Note: the PDK is modified. The flow below ran on ASAP7 with modified .lib files, in which the cells' delays, pin capacitances and power were randomly rescaled. The results are therefore not those of the original ASAP7. The other PDK files (.lef, .gds, wire RC) are unchanged.

File: src/rtl/zc_pkg.sv
// -----------------------------------------------------------------------------
// zc_pkg
// Shared types for the zero-crossing period meter.
//   zc_state_e : lock state of the rising-edge detector
//   zc_class_e : hysteresis classification of one sample (HI / LO / MID)
//   zc_next_state() : state transition for one valid, classified sample
// -----------------------------------------------------------------------------
package zc_pkg;

  localparam int unsigned ZC_DATA_W = 16;
  // Wide enough for a period count of up to 2**4 = 16 periods per average.
  localparam int unsigned ZC_PCNT_W = 5;

  typedef enum logic [1:0] {
    ST_UNLOCK = 2'd0,
    ST_LOW    = 2'd1,
    ST_HIGH   = 2'd2
  } zc_state_e;

  typedef enum logic [1:0] {
    CLS_MID = 2'd0,
    CLS_LO  = 2'd1,
    CLS_HI  = 2'd2
  } zc_class_e;

  // A HI sample seen in ST_LOW is the rising event; only LO samples can arm
  // the detector, so HI samples while unlocked are ignored.
  function automatic zc_state_e zc_next_state(input zc_state_e st,
                                              input zc_class_e cls);
    zc_state_e nxt;
    nxt = st;
    case (st)
      ST_UNLOCK: if (cls == CLS_LO) nxt = ST_LOW;
      ST_LOW:    if (cls == CLS_HI) nxt = ST_HIGH;
      ST_HIGH:   if (cls == CLS_LO) nxt = ST_LOW;
      default:   nxt = ST_UNLOCK;
    endcase
    return nxt;
  endfunction

endpackage

File: src/rtl/zc_schmitt.sv
// -----------------------------------------------------------------------------
// zc_schmitt
// Combinational hysteresis classifier for one signed sample.
//   i_data : signed 16-bit sample
//   o_cls  : CLS_HI if i_data >= HYST, CLS_LO if i_data <= -HYST, else CLS_MID
// -----------------------------------------------------------------------------
module zc_schmitt
  import zc_pkg::*;
#(
  parameter logic signed [ZC_DATA_W-1:0] HYST = 16'sd256
) (
  input  logic signed [ZC_DATA_W-1:0] i_data,
  output zc_class_e                   o_cls
);

  // HYST is limited to 1..16383, so its negation always fits in 16 bits.
  localparam logic signed [ZC_DATA_W-1:0] NEG_HYST = -HYST;

  always_comb begin
    // NOTE: default assignment first so every path drives o_cls; a missing
    // branch in always_comb would otherwise infer a latch.
    o_cls = CLS_MID;
    if (i_data >= HYST) begin
      o_cls = CLS_HI;
    end else if (i_data <= NEG_HYST) begin
      o_cls = CLS_LO;
    end
  end

endmodule

File: src/rtl/zero_cross_period_meter.sv
// -----------------------------------------------------------------------------
// zero_cross_period_meter
// Measures the period of a filtered signal (in valid samples) between
// hysteresis-qualified rising events and reports the average of 2**AVG_LOG2
// consecutive accepted periods.
//   clock          : sole clock, rising edge
//   reset          : synchronous, active-high
//   data_i         : signed 16-bit filtered sample
//   valid_i        : one-cycle strobe qualifying data_i
//   period_o       : averaged period in samples, held between updates
//   period_valid_o : one-cycle pulse on each period_o update
//   no_signal_o    : high while no valid period measurement is held
// -----------------------------------------------------------------------------
module zero_cross_period_meter
  import zc_pkg::*;
#(
  parameter logic signed [15:0] HYST       = 16'sd256,
  parameter int unsigned        PERIOD_W   = 24,
  parameter int unsigned        MIN_PERIOD = 4,
  parameter int unsigned        MAX_PERIOD = 2**PERIOD_W - 1,
  parameter int unsigned        AVG_LOG2   = 2
) (
  input  logic                        clock,
  input  logic                        reset,
  input  logic signed [ZC_DATA_W-1:0] data_i,
  input  logic                        valid_i,
  output logic [PERIOD_W-1:0]         period_o,
  output logic                        period_valid_o,
  output logic                        no_signal_o
);

  // Sum of 2**AVG_LOG2 periods, each below 2**PERIOD_W, cannot overflow.
  localparam int unsigned              ACC_W   = PERIOD_W + AVG_LOG2;
  localparam logic [PERIOD_W-1:0]      LP_MIN  = PERIOD_W'(MIN_PERIOD);
  localparam logic [PERIOD_W-1:0]      LP_MAX  = PERIOD_W'(MAX_PERIOD);
  localparam logic [PERIOD_W-1:0]      LP_ONE  = PERIOD_W'(1);
  localparam logic [ZC_PCNT_W-1:0]     LP_LAST = ZC_PCNT_W'((1 << AVG_LOG2) - 1);

  zc_class_e              w_cls;
  zc_state_e              r_state;
  logic [PERIOD_W-1:0]    r_count;
  logic [ACC_W-1:0]       r_acc;
  logic [ZC_PCNT_W-1:0]   r_pcnt;

  logic                   w_running;
  logic                   w_rise;
  logic                   w_timeout;
  logic                   w_accept;
  logic                   w_last;
  logic [ACC_W-1:0]       w_acc_sum;
  logic [PERIOD_W-1:0]    w_avg;

  zc_schmitt #(
    .HYST (HYST)
  ) u_schmitt (
    .i_data (data_i),
    .o_cls  (w_cls)
  );

  // r_count is the number of valid samples since the last accepted rising
  // event, so at the next event it already equals the period P. Zero means
  // the counter has not been started (unlocked or waiting for the first rise).
  assign w_running = (r_count != '0);
  assign w_rise    = (r_state == ST_LOW) && (w_cls == CLS_HI);
  // The counter stops at MAX_PERIOD and never wraps; this check wins over any
  // event carried by the same sample.
  assign w_timeout = w_running && (r_count >= LP_MAX);
  assign w_accept  = w_rise && w_running && (r_count >= LP_MIN);
  assign w_last    = (r_pcnt == LP_LAST);

  // Averaging is a plain right shift of the running sum (truncating).
  assign w_acc_sum = r_acc + ACC_W'(r_count);
  assign w_avg     = PERIOD_W'(w_acc_sum >> AVG_LOG2);

  // NOTE: all state updates use non-blocking assignments so every register
  // samples the pre-edge values, independent of statement order.
  always_ff @(posedge clock) begin
    if (reset) begin
      r_state        <= ST_UNLOCK;
      r_count        <= '0;
      r_acc          <= '0;
      r_pcnt         <= '0;
      period_o       <= '0;
      period_valid_o <= 1'b0;
      no_signal_o    <= 1'b1;
    end else begin
      period_valid_o <= 1'b0;
      if (valid_i) begin
        if (w_timeout) begin
          // Lost lock: drop the partial average but keep the last period_o.
          r_state     <= ST_UNLOCK;
          r_count     <= '0;
          r_acc       <= '0;
          r_pcnt      <= '0;
          no_signal_o <= 1'b1;
        end else begin
          // A rejected (too short) rise still moves the FSM to ST_HIGH.
          r_state <= zc_next_state(r_state, w_cls);
          if (w_rise && !w_running) begin
            // First rise after unlock only starts the measurement.
            r_count <= LP_ONE;
          end else if (w_accept) begin
            r_count <= LP_ONE;
            if (w_last) begin
              period_o       <= w_avg;
              period_valid_o <= 1'b1;
              no_signal_o    <= 1'b0;
              r_acc          <= '0;
              r_pcnt         <= '0;
            end else begin
              r_acc  <= w_acc_sum;
              r_pcnt <= r_pcnt + 1'b1;
            end
          end else if (w_running) begin
            r_count <= r_count + 1'b1;
          end
        end
      end
    end
  end

endmodule

File: config.mk
export PLATFORM = asap7
export DESIGN_NAME = zero_cross_period_meter
export DESIGN_NICKNAME = d
export VERILOG_FILES = /design/src/rtl/zc_pkg.sv /design/src/rtl/zc_schmitt.sv /design/src/rtl/zero_cross_period_meter.sv
export SDC_FILE = /design/constraint.sdc
export NUM_CORES = 1
export LEC_CHECK = 0
export BC_NLDM_LIB_FILES = /design/modified/asap7sc7p5t_AO_RVT_FF_nldm_211120.lib /design/modified/asap7sc7p5t_INVBUF_RVT_FF_nldm_220122.lib /design/modified/asap7sc7p5t_OA_RVT_FF_nldm_211120.lib /design/modified/asap7sc7p5t_SIMPLE_RVT_FF_nldm_211120.lib /design/modified/asap7sc7p5t_SEQ_RVT_FF_nldm_220123.lib
export BUFFER_PORTS_ARGS = -buffer_cell BUFx3_ASAP7_75t_R
export CAP_MARGIN = 20
export CORE_MARGIN = 1.2
export CORE_UTILIZATION = 28
export CORNER = BC
export DETAILED_ROUTE_END_ITERATION = 8
export PLACE_DENSITY = 0.45
export SLEW_MARGIN = 10
export SYNTH_ARGS = -nofsm -noshare
export SYNTH_HDL_FRONTEND = slang
export SYNTH_SLANG_ARGS = --single-unit
File: constraint.sdc
# times in ps, capacitances in fF
create_clock -name clock -period 210 [get_ports clock]
set_input_delay 0 -clock clock [delete_from_list [all_inputs] [get_ports clock]]
set_output_delay 0 -clock clock [all_outputs]
set_load 3 [all_outputs]
File: asap7_excerpts/config.mk
# Some lines of asap7/config.mk
# A value set with ?= is a default, which the design's own settings replace.
export DONT_USE_CELLS          = *x1p*_ASAP7* *xp*_ASAP7*
export DONT_USE_CELLS          += SDF* ICG*
export IO_PLACER_H             ?= M4
export IO_PLACER_V             ?= M5
export MIN_ROUTING_LAYER       ?= M2
export MIN_CLK_ROUTING_LAYER   ?= M4
export MAX_ROUTING_LAYER       ?= M7
File: asap7_excerpts/tech.lef
# Some lines of asap7/lef/asap7_tech_1x_201209.lef
LAYER M1
  TYPE ROUTING ;
  DIRECTION VERTICAL ;
  PITCH 0.036 ;
  WIDTH 0.018 ;
END M1
LAYER M2
  TYPE ROUTING ;
  DIRECTION HORIZONTAL ;
  WIDTH 0.018 ;
  PITCH 0.045 0.036 ;
END M2
LAYER M3
  TYPE ROUTING ;
  DIRECTION VERTICAL ;
  PITCH 0.036 ;
  WIDTH 0.018 ;
END M3
LAYER M4
  TYPE ROUTING ;
  DIRECTION HORIZONTAL ;
  PITCH 0.048 ;
  WIDTH 0.024 ;
END M4
LAYER M5
  TYPE ROUTING ;
  DIRECTION VERTICAL ;
  PITCH 0.048 ;
  WIDTH 0.024 ;
END M5
LAYER M6
  TYPE ROUTING ;
  DIRECTION HORIZONTAL ;
  PITCH 0.064 ;
  WIDTH 0.032 ;
END M6
LAYER M7
  TYPE ROUTING ;
  DIRECTION VERTICAL ;
  PITCH 0.064 ;
  WIDTH 0.032 ;
  TYPE ROUTING ;
  DIRECTION VERTICAL ;
END M7
# Some lines of asap7/lef/asap7sc7p5t_28_R_1x_220121a.lef
SITE asap7sc7p5t
  CLASS CORE ;
  SIZE 0.054 BY 0.270 ;
END asap7sc7p5t
File: asap7_excerpts/setRC.tcl
# Some lines of asap7/setRC.tcl
# kohm/um and fF/um, for estimates until the routed wires are extracted.
set_layer_rc -layer M2 -resistance 4.62311E-02 -capacitance 1.84542E-01
set_layer_rc -layer M3 -resistance 3.63251E-02 -capacitance 1.53955E-01
set_layer_rc -layer M4 -resistance 2.03083E-02 -capacitance 1.89434E-01
set_layer_rc -layer M5 -resistance 1.93005E-02 -capacitance 1.71593E-01
set_layer_rc -layer M6 -resistance 1.18619E-02 -capacitance 1.76146E-01
set_layer_rc -layer M7 -resistance 1.25311E-02 -capacitance 1.47030E-01
set_wire_rc -signal -resistance 3.23151E-02 -capacitance 1.73323E-01
set_wire_rc -clock -resistance 5.13971E-02 -capacitance 1.44549E-01
File: asap7_excerpts/modified/cells.lib
/* modified .lib: these are not the original PDK's values */
/* Excerpt of the modified library that the flow read. Cells: for some kinds of gate, the type with
   the most instances after synthesis. Some cells of the worst setup path after synthesis are
   included. Delay tables are given for some arcs of that path, cut to the rows and columns near its
   slews and loads. Of an arc's conditions, only those that set its delay on the path are kept.
   Further tables are examples, with their first few index points only. Units and nominal
   conditions, the same in each file, are given once. Everything else is left out. */
/* /design/modified/asap7sc7p5t_AO_RVT_FF_nldm_211120.lib (modified) */
library (asap7sc7p5t_AO_RVT_FF_nldm_211120) {
  delay_model : table_lookup;
  capacitive_load_unit (1,ff);
  leakage_power_unit : "1pW";
  time_unit : "1ps";
  voltage_unit : "1V";
  nom_voltage : 0.77;
  lu_table_template (delay_template_7x7_x1) {
    variable_1 : input_net_transition;
    variable_2 : total_output_net_capacitance;
  }
  cell (AO21x1_ASAP7_75t_R) {
    area : 0.08748;
    leakage_power () {
      value : 200.117;
    }
    pin (Y) {
      direction : output;
      function : "(A1 * A2) + (B)";
      timing () {
        related_pin : "B";
        timing_sense : positive_unate;
        timing_type : combinational;
        when : "(!A1 * A2)";
        cell_rise (delay_template_7x7_x1) {
          index_1 ("5, 10");
          index_2 ("0.72, 1.44");
          values ( \
            "5.89551, 7.11229", \
            "6.74413, 7.94489" \
          );
        }
      }
    }
    pin (A1) {
      direction : input;
      capacitance : 0.601408;
    }
    pin (A2) {
      direction : input;
      capacitance : 0.615148;
    }
    pin (B) {
      direction : input;
      capacitance : 0.615429;
    }
  }
}
/* /design/modified/asap7sc7p5t_INVBUF_RVT_FF_nldm_220122.lib (modified) */
library (asap7sc7p5t_INVBUF_RVT_FF_nldm_211120) {
  lu_table_template (delay_template_7x7_x1) {
    variable_1 : input_net_transition;
    variable_2 : total_output_net_capacitance;
  }
  cell (BUFx2_ASAP7_75t_R) {
    area : 0.0729;
    leakage_power () {
      value : 233.972;
    }
    pin (Y) {
      direction : output;
      function : "A";
      timing () {
        related_pin : "A";
        timing_sense : positive_unate;
        timing_type : combinational;
        cell_fall (delay_template_7x7_x1) {
          index_1 ("10, 20, 40");
          index_2 ("2.88, 5.76, 11.52");
          values ( \
            "12.7614, 15.5632, 20.6987", \
            "15.0808, 17.8845, 22.9888", \
            "18.6948, 21.5942, 26.7656" \
          );
        }
      }
    }
    pin (A) {
      direction : input;
      capacitance : 0.559731;
    }
  }
  cell (INVx1_ASAP7_75t_R) {
    area : 0.04374;
    leakage_power () {
      value : 58.7092;
    }
    pin (Y) {
      direction : output;
      function : "!A";
      timing () {
        related_pin : "A";
        timing_sense : negative_unate;
        timing_type : combinational;
        cell_rise (delay_template_7x7_x1) {
          index_1 ("5, 10, 20");
          index_2 ("0.72, 1.44, 2.88");
          values ( \
            "3.08884, 4.26332, 6.56316", \
            "3.96784, 5.26345, 7.55292", \
            "5.2118, 6.93276, 9.64458" \
          );
        }
      }
    }
    pin (A) {
      direction : input;
      capacitance : 0.642693;
    }
  }
}
/* /design/modified/asap7sc7p5t_OA_RVT_FF_nldm_211120.lib (modified) */
library (asap7sc7p5t_OA_RVT_FF_nldm_211120) {
  lu_table_template (delay_template_7x7_x1) {
    variable_1 : input_net_transition;
    variable_2 : total_output_net_capacitance;
  }
  cell (OA21x2_ASAP7_75t_R) {
    area : 0.10206;
    leakage_power () {
      value : 224.947;
    }
    pin (Y) {
      direction : output;
      function : "(A1 * B) + (A2 * B)";
    }
    pin (A1) {
      direction : input;
      capacitance : 0.618357;
    }
    pin (A2) {
      direction : input;
      capacitance : 0.64849;
    }
    pin (B) {
      direction : input;
      capacitance : 0.636321;
    }
  }
  cell (OA22x2_ASAP7_75t_R) {
    area : 0.1458;
    pin (Y) {
      direction : output;
      function : "(A1 * B1) + (A1 * B2) + (A2 * B1) + (A2 * B2)";
      timing () {
        related_pin : "B2";
        timing_sense : positive_unate;
        timing_type : combinational;
        when : "(A1 * A2 * !B1)";
        cell_fall (delay_template_7x7_x1) {
          index_1 ("10, 20, 40");
          index_2 ("1.44, 2.88");
          values ( \
            "16.7904, 18.8767", \
            "19.428, 21.5021", \
            "23.9975, 26.133" \
          );
        }
      }
    }
    pin (A1) {
      direction : input;
      capacitance : 0.610814;
    }
    pin (A2) {
      direction : input;
      capacitance : 0.649591;
    }
    pin (B1) {
      direction : input;
      capacitance : 0.563203;
    }
    pin (B2) {
      direction : input;
      capacitance : 0.618206;
    }
  }
}
/* /design/modified/asap7sc7p5t_SIMPLE_RVT_FF_nldm_211120.lib (modified) */
library (asap7sc7p5t_SIMPLE_RVT_FF_nldm_250407) {
  lu_table_template (delay_template_7x7) {
    variable_1 : input_net_transition;
    variable_2 : total_output_net_capacitance;
  }
  power_lut_template (power_template_7x7) {
    variable_1 : input_transition_time;
    variable_2 : total_output_net_capacitance;
  }
  cell (AND3x1_ASAP7_75t_R) {
    area : 0.08748;
    cell_leakage_power : 132.189;
    leakage_power () {
      value : 132.189;
    }
    pin (Y) {
      direction : output;
      function : "(A * B * C)";
      timing () {
        related_pin : "C";
        timing_sense : positive_unate;
        timing_type : combinational;
        cell_rise (delay_template_7x7) {
          index_1 ("5, 10");
          index_2 ("0.72, 1.44");
          values ( \
            "12.6795, 14.6072", \
            "13.175, 15.0992" \
          );
        }
      }
    }
    pin (A) {
      direction : input;
      capacitance : 0.705588;
    }
    pin (B) {
      direction : input;
      capacitance : 0.661443;
    }
    pin (C) {
      direction : input;
      capacitance : 0.69705;
    }
  }
  cell (FAx1_ASAP7_75t_R) {
    area : 0.20412;
    pin (CON) {
      direction : output;
      function : "(!A * !B) + (!A * !CI) + (!B * !CI)";
      timing () {
        related_pin : "CI";
        timing_sense : negative_unate;
        timing_type : combinational;
        when : "(A * !B)";
        cell_fall (delay_template_7x7) {
          index_1 ("5, 10");
          index_2 ("1.44, 2.88");
          values ( \
            "8.27735, 11.7875", \
            "9.14647, 12.6732" \
          );
        }
      }
    }
    pin (SN) {
      direction : output;
      function : "(A * B * !CI) + (A * !B * CI) + (!A * B * CI) + (!A * !B * !CI)";
    }
    pin (A) {
      direction : input;
      capacitance : 1.4303;
    }
    pin (B) {
      direction : input;
      capacitance : 1.56939;
    }
    pin (CI) {
      direction : input;
      capacitance : 1.1559;
    }
  }
  cell (MAJx2_ASAP7_75t_R) {
    area : 0.13122;
    cell_leakage_power : 365.377;
    leakage_power () {
      value : 365.377;
    }
    pin (Y) {
      direction : output;
      function : "(A * B) + (A * C) + (B * C)";
    }
    pin (A) {
      direction : input;
      capacitance : 0.462062;
    }
    pin (B) {
      direction : input;
      capacitance : 0.87549;
    }
    pin (C) {
      direction : input;
      capacitance : 0.753942;
    }
  }
  cell (NAND2x1_ASAP7_75t_R) {
    area : 0.08748;
    cell_leakage_power : 127.79;
    leakage_power () {
      value : 127.79;
    }
    pin (Y) {
      direction : output;
      function : "(!A) + (!B)";
      timing () {
        related_pin : "A";
        timing_sense : negative_unate;
        timing_type : combinational;
        cell_rise (delay_template_7x7) {
          index_1 ("5, 10");
          index_2 ("0.72, 1.44, 2.88");
          values ( \
            "5.58356, 7.02518, 9.8275", \
            "6.76367, 8.2139, 11.0353" \
          );
        }
      }
      internal_power () {
        related_pin : "B";
        rise_power (power_template_7x7) {
          index_1 ("5, 10");
          index_2 ("0.72, 1.44");
          values ( \
            "0.437696, 0.478544", \
            "0.399205, 0.434644" \
          );
        }
      }
    }
    pin (A) {
      direction : input;
      capacitance : 1.07898;
    }
    pin (B) {
      direction : input;
      capacitance : 1.08055;
    }
  }
  cell (NOR2x1_ASAP7_75t_R) {
    area : 0.08748;
    cell_leakage_power : 80.7363;
    leakage_power () {
      value : 80.7363;
    }
    pin (Y) {
      direction : output;
      function : "(!A * !B)";
      timing () {
        related_pin : "B";
        timing_sense : negative_unate;
        timing_type : combinational;
        cell_rise (delay_template_7x7) {
          index_1 ("10, 20");
          index_2 ("0.72, 1.44, 2.88");
          values ( \
            "4.33694, 5.56376, 7.81496", \
            "5.38006, 7.02247, 9.65736" \
          );
        }
      }
    }
    pin (A) {
      direction : input;
      capacitance : 0.773502;
    }
    pin (B) {
      direction : input;
      capacitance : 0.783975;
    }
  }
  cell (OR3x1_ASAP7_75t_R) {
    area : 0.08748;
    cell_leakage_power : 157.991;
    leakage_power () {
      value : 157.991;
    }
    pin (Y) {
      direction : output;
      function : "(A) + (B) + (C)";
    }
    pin (A) {
      direction : input;
      capacitance : 0.660232;
    }
    pin (B) {
      direction : input;
      capacitance : 0.619319;
    }
    pin (C) {
      direction : input;
      capacitance : 0.652731;
    }
  }
  cell (OR5x1_ASAP7_75t_R) {
    area : 0.11664;
    pin (Y) {
      direction : output;
      function : "(A) + (B) + (C) + (D) + (E)";
      timing () {
        related_pin : "A";
        timing_sense : positive_unate;
        timing_type : combinational;
        cell_fall (delay_template_7x7) {
          index_1 ("5, 10");
          index_2 ("0.72, 1.44");
          values ( \
            "19.6073, 22.1199", \
            "20.398, 22.9116" \
          );
        }
      }
    }
    pin (A) {
      direction : input;
      capacitance : 0.573013;
    }
    pin (B) {
      direction : input;
      capacitance : 0.527703;
    }
    pin (C) {
      direction : input;
      capacitance : 0.525679;
    }
    pin (D) {
      direction : input;
      capacitance : 0.526089;
    }
    pin (E) {
      direction : input;
      capacitance : 0.567265;
    }
  }
  cell (XOR2x2_ASAP7_75t_R) {
    area : 0.16038;
    cell_leakage_power : 279.164;
    leakage_power () {
      value : 279.164;
    }
    pin (Y) {
      direction : output;
      function : "(A * !B) + (!A * B)";
      timing () {
        related_pin : "B";
        timing_sense : non_unate;
        timing_type : combinational;
        cell_rise (delay_template_7x7) {
          index_1 ("5, 10, 20");
          index_2 ("1.44, 2.88, 5.76");
          values ( \
            "16.1543, 17.9347, 20.9813", \
            "17.2666, 19.0521, 22.0911", \
            "19.2796, 21.0635, 24.104" \
          );
        }
      }
      internal_power () {
        related_pin : "B";
        rise_power (power_template_7x7) {
          index_1 ("5, 10");
          index_2 ("1.44, 2.88, 5.76");
          values ( \
            "1.33895, 1.35294, 1.37601", \
            "1.32628, 1.34309, 1.36134" \
          );
        }
      }
    }
    pin (A) {
      direction : input;
      capacitance : 0.955993;
    }
    pin (B) {
      direction : input;
      capacitance : 1.03847;
    }
  }
}
/* /design/modified/asap7sc7p5t_SEQ_RVT_FF_nldm_220123.lib (modified) */
library (asap7sc7p5t_SEQ_RVT_FF_nldm_220123) {
  lu_table_template (delay_template_7x7) {
    variable_1 : input_net_transition;
    variable_2 : total_output_net_capacitance;
  }
  power_lut_template (passive_power_template_7x1) {
    variable_1 : input_transition_time;
  }
  cell (DFFHQNx1_ASAP7_75t_R) {
    area : 0.2916;
    leakage_power () {
      value : 343.591;
    }
    pin (QN) {
      direction : output;
      function : "IQN";
      timing () {
        related_pin : "CLK";
        timing_sense : non_unate;
        timing_type : rising_edge;
        cell_fall (delay_template_7x7) {
          index_1 ("5, 10");
          index_2 ("1.44, 2.88, 5.76");
          values ( \
            "21.8313, 25.355, 30.7596", \
            "22.7634, 26.2879, 31.6919" \
          );
        }
      }
    }
    pin (CLK) {
      direction : input;
      capacitance : 0.448929;
      internal_power () {
        when : "(!D * !QN)";
        fall_power (passive_power_template_7x1) {
          index_1 ("5, 10, 20");
          values ( \
            "0.970818, 0.962981, 0.956007" \
          );
        }
      }
    }
    pin (D) {
      direction : input;
      capacitance : 0.534361;
    }
    ff (IQN,IQNN) {
      clocked_on : "CLK";
      next_state : "!D";
    }
  }
}
Results with the modified .lib:
### Word-level counts from Yosys, hierarchy flattened

Cells that the tools add are included.

| word-level totals | value |
|---|---|
| output and inout bits | 26 |
| input port bits | 19 |
| register bits | 83 |
| logic and storage cells | 67 |

| operators by class | value |
|---|---|
| equality and inequality tests | 8 |
| multiplexer cells | 23 |
| reduce and logical (&&, ||, !) cells | 18 |
| bitwise operators | 4 |
| $add $sub $neg | 3 |
| order comparisons | 4 |

Operators with widths:

| kind | number |
|---|---|
| 2-to-1 mux 26 bit | 4 |
| 2-to-1 mux 24 bit | 4 |
| adder 26 x 24 -> 26 bit | 1 |
| adder 24 x 1 -> 24 bit, second input constant | 1 |
| greater-or-equal comparator 24 bit, second input constant | 1 |
| greater-or-equal comparator 24 x 3 -> 1 bit, second input constant | 1 |
| nonzero test 24 bit | 1 |
| 2-to-1 mux 5 bit | 4 |
| greater-or-equal comparator 16 x 10 -> 1 bit, second input constant | 1 |
| less-or-equal comparator 16 x 9 -> 1 bit, second input constant | 1 |
| 2-to-1 mux 2 bit | 4 |
| 2-to-1 mux 1 bit | 6 |
| AND reduction 3 bit | 2 |
| adder 5 x 1 -> 5 bit, second input constant | 1 |
| equality test 5 x 2 -> 1 bit, second input constant | 1 |
| logical AND 1 bit | 5 |
| AND reduction 5 bit | 1 |
| OR reduction 5 bit | 1 |
| equality test 2 x 1 -> 1 bit, second input constant | 2 |
| equality test 2 bit, second input constant | 2 |
| inverter 1 bit | 4 |
| case mux 2 bit (2 select lines) | 1 |
| AND reduction 4 bit | 1 |
| nonzero test 2 bit | 2 |
| other kinds (8) | 8 |

### Logic depth before layout (Yosys ltp)

| depth | value |
|---|---|
| word-level depth | 10 |
| gate-level depth with buffers | 11 |
| gate-level depth less buffers | 10 |

### By module

Synthesis repeated with hierarchy kept, for this count alone.

| second synthesis, totals | value |
|---|---|
| cell total of the unflattened synthesis | 636 |
| area, all modules | 80.846 um2 |

By module, submodules not included:

| module | area an instance (um2) | instances | seq. area each (um2) | cells each |
|---|---|---|---|---|
| zero_cross_period_meter | 79.971 | 1 | 24.203 | 627 |
| zc_schmitt | 0.875 | 1 | 0.000 | 9 |

### Least setup slack after synthesis

OpenSTA, ideal clock, no wires.

| timing | value |
|---|---|
| path kind | reg2reg |
| start point | register r_count[0] |
| end point | register r_acc[18] |
| data arrival time | 177.2 ps |
| buffers on the path | 1 |
| setup time | 9.0 ps |
| data required time | 201.0 ps |
| cell stages (with the launch flop) | 12 |
| path slack | 23.8 ps |
| period minus slack after synthesis | 186.2 ps |
| cells stage by stage | DFFHQNx1 -> BUFx2 -> NOR2x1 -> FAx1 -> MAJx2 -> OA221x2 -> OR5x1 -> AND4x1 -> OA22x2 -> XOR2x2 -> AND3x1 -> AO21x1 |

| between the ends | value |
|---|---|
| cells in the longest elaborated chain, start to end | 5 |
| elaborated cells on any way between the ends | 16 |
| classes of those cells | 1 x add/sub; 2 x order compare; 1 x eq/ne; 4 x mux; 8 x reduce/logical |

Ends and longest elaborated chain:

| what | RTL line | RTL |
|---|---|---|
| start, declared | zero_cross_period_meter.sv:41 | `logic [PERIOD_W-1:0] r_count;` |
| start signal, assigned | zero_cross_period_meter.sv:115 | `r_count <= r_count + 1'b1;` |
| adder 26 x 24 -> 26 bit / nonzero test 24 bit (equally long branches) | zero_cross_period_meter.sv:72, zero_cross_period_meter.sv:63 |  |
| 2-to-1 mux 26 bit, or another cell as far along | zero_cross_period_meter.sv:104 | `if (w_last) begin` |
| 2-to-1 mux 26 bit, or another cell as far along | zero_cross_period_meter.sv:102 | `end else if (w_accept) begin` |
| 2-to-1 mux 26 bit, or another cell as far along | zero_cross_period_meter.sv:99 | `if (w_rise && !w_running) begin` |
| 2-to-1 mux 26 bit / AND reduction 3 bit (equally long branches) | -- |  |
| end signal, assigned | zero_cross_period_meter.sv:111 | `r_acc <= w_acc_sum;` |
| end, declared | zero_cross_period_meter.sv:42 | `logic [ACC_W-1:0] r_acc;` |

Parallel ways exist; a longest one is shown, timed or not. The select of a mux whose other input is x is not followed.
A chain may end at the register's enable or synchronous reset.

### Worst setup path in the final report

| timing | value |
|---|---|
| start point | register r_count[1] |
| end point | register period_o[22] |

| between the ends | value |
|---|---|
| cells in the longest elaborated chain, start to end | 5 |
| elaborated cells on any way between the ends | 12 |
| classes of those cells | 1 x add/sub; 2 x order compare; 2 x bitwise; 7 x reduce/logical |

Ends and longest elaborated chain:

| what | RTL line | RTL |
|---|---|---|
| branches (longest 5 deep; another with greater-or-equal comparator 24 bit) | -- |  |
| end signal, assigned | zero_cross_period_meter.sv:105 | `period_o <= w_avg;` |
| end, declared | zero_cross_period_meter.sv:27 | `output logic [PERIOD_W-1:0] period_o,` |

Several ways; the timed one is not identified.

### Cells and area after synthesis, for the excerpt's cell types

Instances and area:

| cell type | number | total area (um2) |
|---|---|---|
| DFFHQNx1 | 83 | 24.203 |
| INVx1 | 56 | 2.449 |
| NAND2x1 | 47 | 4.112 |
| XOR2x2 | 35 | 5.613 |
| OA21x2 | 35 | 3.572 |
| AO21x1 | 34 | 2.974 |
| AND3x1 | 32 | 2.799 |
| OR3x1 | 27 | 2.362 |
| BUFx2 | 21 | 1.531 |
| NOR2x1 | 20 | 1.750 |
| MAJx2 | 19 | 2.493 |
| OA22x2 | 7 | 1.021 |
| OR5x1 | 2 | 0.233 |
| FAx1 | 1 | 0.204 |
| types not in the excerpt (35) | 240 | 29.831 |
| total | 659 | 85.147 |

### Slew, load and delay along the worst setup path after synthesis

OpenSTA, ideal clock, no wires.

| launch | value |
|---|---|
| path kind | reg2reg |
| launch clock arrival | 0.0 ps |

Arcs:

| cell type | arc | edges | input transition (ps) | fanout | output load (fF) | arc delay (ps) |
|---|---|---|---|---|---|---|
| DFFHQNx1 | CLK->QN | rise->fall | 0.0 | 3 | 1.83 | 21.9 |
| BUFx2 | A->Y | fall->fall | 11.8 | 10 | 6.41 | 16.6 |
| NOR2x1 | B->Y | fall->rise | 14.0 | 1 | 1.15 | 5.6 |
| FAx1 | CI->CON | rise->fall | 7.2 | 2 | 1.83 | 9.6 |
| MAJx2 | B->Y | fall->fall | 16.0 | 2 | 1.75 | 14.3 |
| OA221x2 | B2->Y | fall->fall | 5.7 | 3 | 2.13 | 20.3 |
| OR5x1 | A->Y | fall->fall | 9.8 | 1 | 0.65 | 20.1 |
| AND4x1 | C->Y | fall->fall | 8.6 | 4 | 3.49 | 14.6 |
| OA22x2 | B2->Y | fall->fall | 14.3 | 2 | 1.91 | 18.6 |
| XOR2x2 | B->Y | fall->rise | 8.2 | 2 | 1.77 | 17.3 |
| AND3x1 | C->Y | rise->rise | 6.8 | 1 | 0.61 | 12.6 |
| AO21x1 | B->Y | rise->rise | 6.5 | 1 | 0.53 | 5.8 |

| end of the path | value |
|---|---|
| data arrival time | 177.2 ps |
| data required time | 201.0 ps |
| path slack | 23.8 ps |

Results with the modified .lib:
==> out/metrics.yaml <==
cp-end-kind: "register"
synth-async-reset-ratio: 0
wl_per_cell_um: 2.17
cp.arrival_ps: 226
drc: 0
clk_pin_slew_ps: 14
worst_slack_ps: 17.4
ioPinCount: 45
yosysWarnings: 1
track_usage: 0.0567
required_ps: 243
worstSetupPathType: "reg2reg"
io_buffer_count: 44
instances_no_fill: 836
grt_max_degree: 23
vias: 5770
clock_path_buffers: 2
avgSynthCellArea_um2: 0.129
routed_wl_mm: 1.82
max_cap_viol_count: 0
rsz0062_at_grt: "false"
postCtsSetupBuffers: 0
hp-start: "reset"
numCtsBuffers: 9
drt_iter0_drc: 86
clock-sinks: 83
setup_viol: 0
cts_tree: "done"
drv_slew: 0
wl_m2_um: 845
relSlewSlack: 0.797
timing.fmax_mhz: 5190
fin_setup_tns_ps: 0
viasPerCell: 6.90
diodes: 0
fin_crit_ps: 193
path_cells: "INVx1 -> FAx1 -> MAJx2 -> OA221x2 -> OR5x1 -> AND4x1 -> OAI21x1 -> AO21x1 -> XNOR2x2 -> OA211x2"
critPathTopFamily: "compound AO/OA/AOI/OAI gates"
die-area_um2: 394
drtPass1Iterations: 3
synth.cell_area_um2: 85.1
synthFlopType: "DFFHQNx1"
grt_pass1_wl_mm: 2.84
dp_cells: 812
synth.distinct_cells: 49
m3_length_um: 850
drive_above_1_share: 0.460
outcome: "finished, final reports clean"
r2r_end: "period_o[22]"
ir_drop_mv: 3.24
path_buf_inv: 1
r2r-start: "r_count[1]"
htree_levels: 3
cp.depth: 10
crit_slowest_cell: "DFFHQNx1"
start_util: 0.283
synth-seq-area-share: 0.284
critPathLaunchType: "register"
overflow: 0
gp_congestion: 0.545
die_height_um: 19.8
fin_crit_sh: 0.917
crit_start: "r_count[1]"
p_leak_nw: 146
r2r_cells: 10
cts_root_buffer: "BUFx4"
min_path_type: "in2reg"
rows: 64
m4_length_um: 90
cp_max_fo: 9
syn_nets: 679
worst_pin_slew_ps: 65.0
core_um2: 300
regToRegSetupSlack_ps: 17
dp_hpwl_mm: 1.40
cp_slowest_stage_delay_ps: 33
areaGrowthSynthToFinish_pct: 9.28
final-hold-violation-count: 0
crit_path_end: "period_o[22]"
powerDensity_mw_per_mm2: 14600
clock-skew-final_ps: 2.93
pre_cts_slack_ps: 15.8
final_nets: 723
die_w_um: 19.8
clk_latency_ps: 36
synthCells: 659
grt_pass1_vias: 5568
ant_nets: 0
ys_ff_latch: 83
routing by layer:
metal  vias up  part of all wire  global-route usage
M7           -                 0                   0
M6           0                 0                   0
M5           0             0.016              0.0139
M4          25             0.050              0.0109
M3         183              0.47               0.111
M2        3213              0.47               0.139
M1        2349                 -                   -
per-stage QoR:
stage          power (mW)  hold WS (ps)   util  area (um2)
2_1_floorplan       0.857          11.9      -        85.1
3_3_place_gp        0.875          16.7  0.302        90.7
3_5_place_dp        0.876          16.8  0.302        90.7
4_1_cts              1.37         0.164  0.310        93.0
5_1_grt              1.38          1.16  0.310        93.0
6_report             1.36          1.42  0.310        93.0
cell usage in the layout (no fill, tap or decap), types with 3 or more instances in the layout:
cell type and n:
OAI21x1 21, OR3x2 5, AO221x1 3, DFFHQNx1 83
AO21x1 34, BUFx4 9, OA22x2 7, INVx1 56
AND3x1 32, MAJx2 19, OA31x2 7, OR2x2 22
AOI22x1 3, BUFx2 10, AOI21x1 13, OA21x2 35
NOR3x1 3, OR4x1 9, XNOR2x2 31, NOR2x1 20
XOR2x2 35, AND4x1 13, BUFx3 69, AND2x2 26
OAI22x1 5, NAND2x1 47, OR3x1 27, OA211x2 28
sequential cells by signal, summed over array words and instances (netlist names):
| signal | cells |
|---|---|
| no_signal_o | 1 |
| r_state | 2 |
| r_pcnt | 5 |
| r_acc | 26 |
| r_count | 24 |
| period_o | 24 |
| period_valid_o | 1 |
timing repair:
item,in CTS,in global routing
hold buffers,8,0
gates resized for setup,0,0
hold endpoints to repair,26,0
worst register-to-register path, stage delays in order, from the launching register on:
cell and delay, ps:
DFFHQNx1 33, INVx1 10, FAx1 11, MAJx2 15, OA221x2 22, OR5x1 22, AND4x1 16, OAI21x1 17
AO21x1 11, XNOR2x2 17, OA211x2 17
cell type report:
| class | instances | area (um2) |
|---|---|---|
| Fill cell | 1410 | 207 |
| Multi-Input combinational cell | 475 | 54.1 |
| Sequential cell | 83 | 24.2 |
| Timing Repair Buffer | 78 | 6.77 |
| Tap cell | 128 | 3.73 |
| Inverter | 56 | 2.45 |
| Clock buffer | 13 | 1.53 |
| Clock inverter | 3 | 0.233 |
synthesized netlist by cell type (all sizes together) (28+ instances only):
cell    number  area share
OR3         33       0.035
BUF         45       0.051
AO21        34       0.035
NAND2       49       0.052
DFFHQN      83        0.28
XOR2        35       0.066
AND2        28       0.030
OA211       28       0.038
XNOR2       33       0.063
INV         56       0.029
AND3        34       0.035
OA21        35       0.042
power by group:
part | internal, mW | switching (mW)
clock | 0.305 | 0.200
combinational | 0.0293 | 0.0277
sequential | 0.794 | 0.00129
logic make-up (layout without fill, tap and decap cells):
logic type      Yosys count  in the layout  share of synthesized area
simple gates            221            221                      0.242
compound gates          166            166                      0.233
flops                    83             83                      0.284
xor+xnor                 68             68                      0.128
fa+ha+maj                20             20                     0.0317
buf+inv                 101            150                     0.0800
how the worst min path moves through the flow:
stage / end / slack [ps] / cells past startpoint
6_report: no_signal_o / 1 / 4
2_1_floorplan: r_count[1] / 12 / 2
3_5_place_dp: r_state[1] / 17 / 3
5_1_grt: no_signal_o / 1 / 4
3_3_place_gp: r_state[1] / 17 / 3
4_1_cts: no_signal_o / 0.2 / 4
No activity file was read; power rests on OpenSTA's default activity.
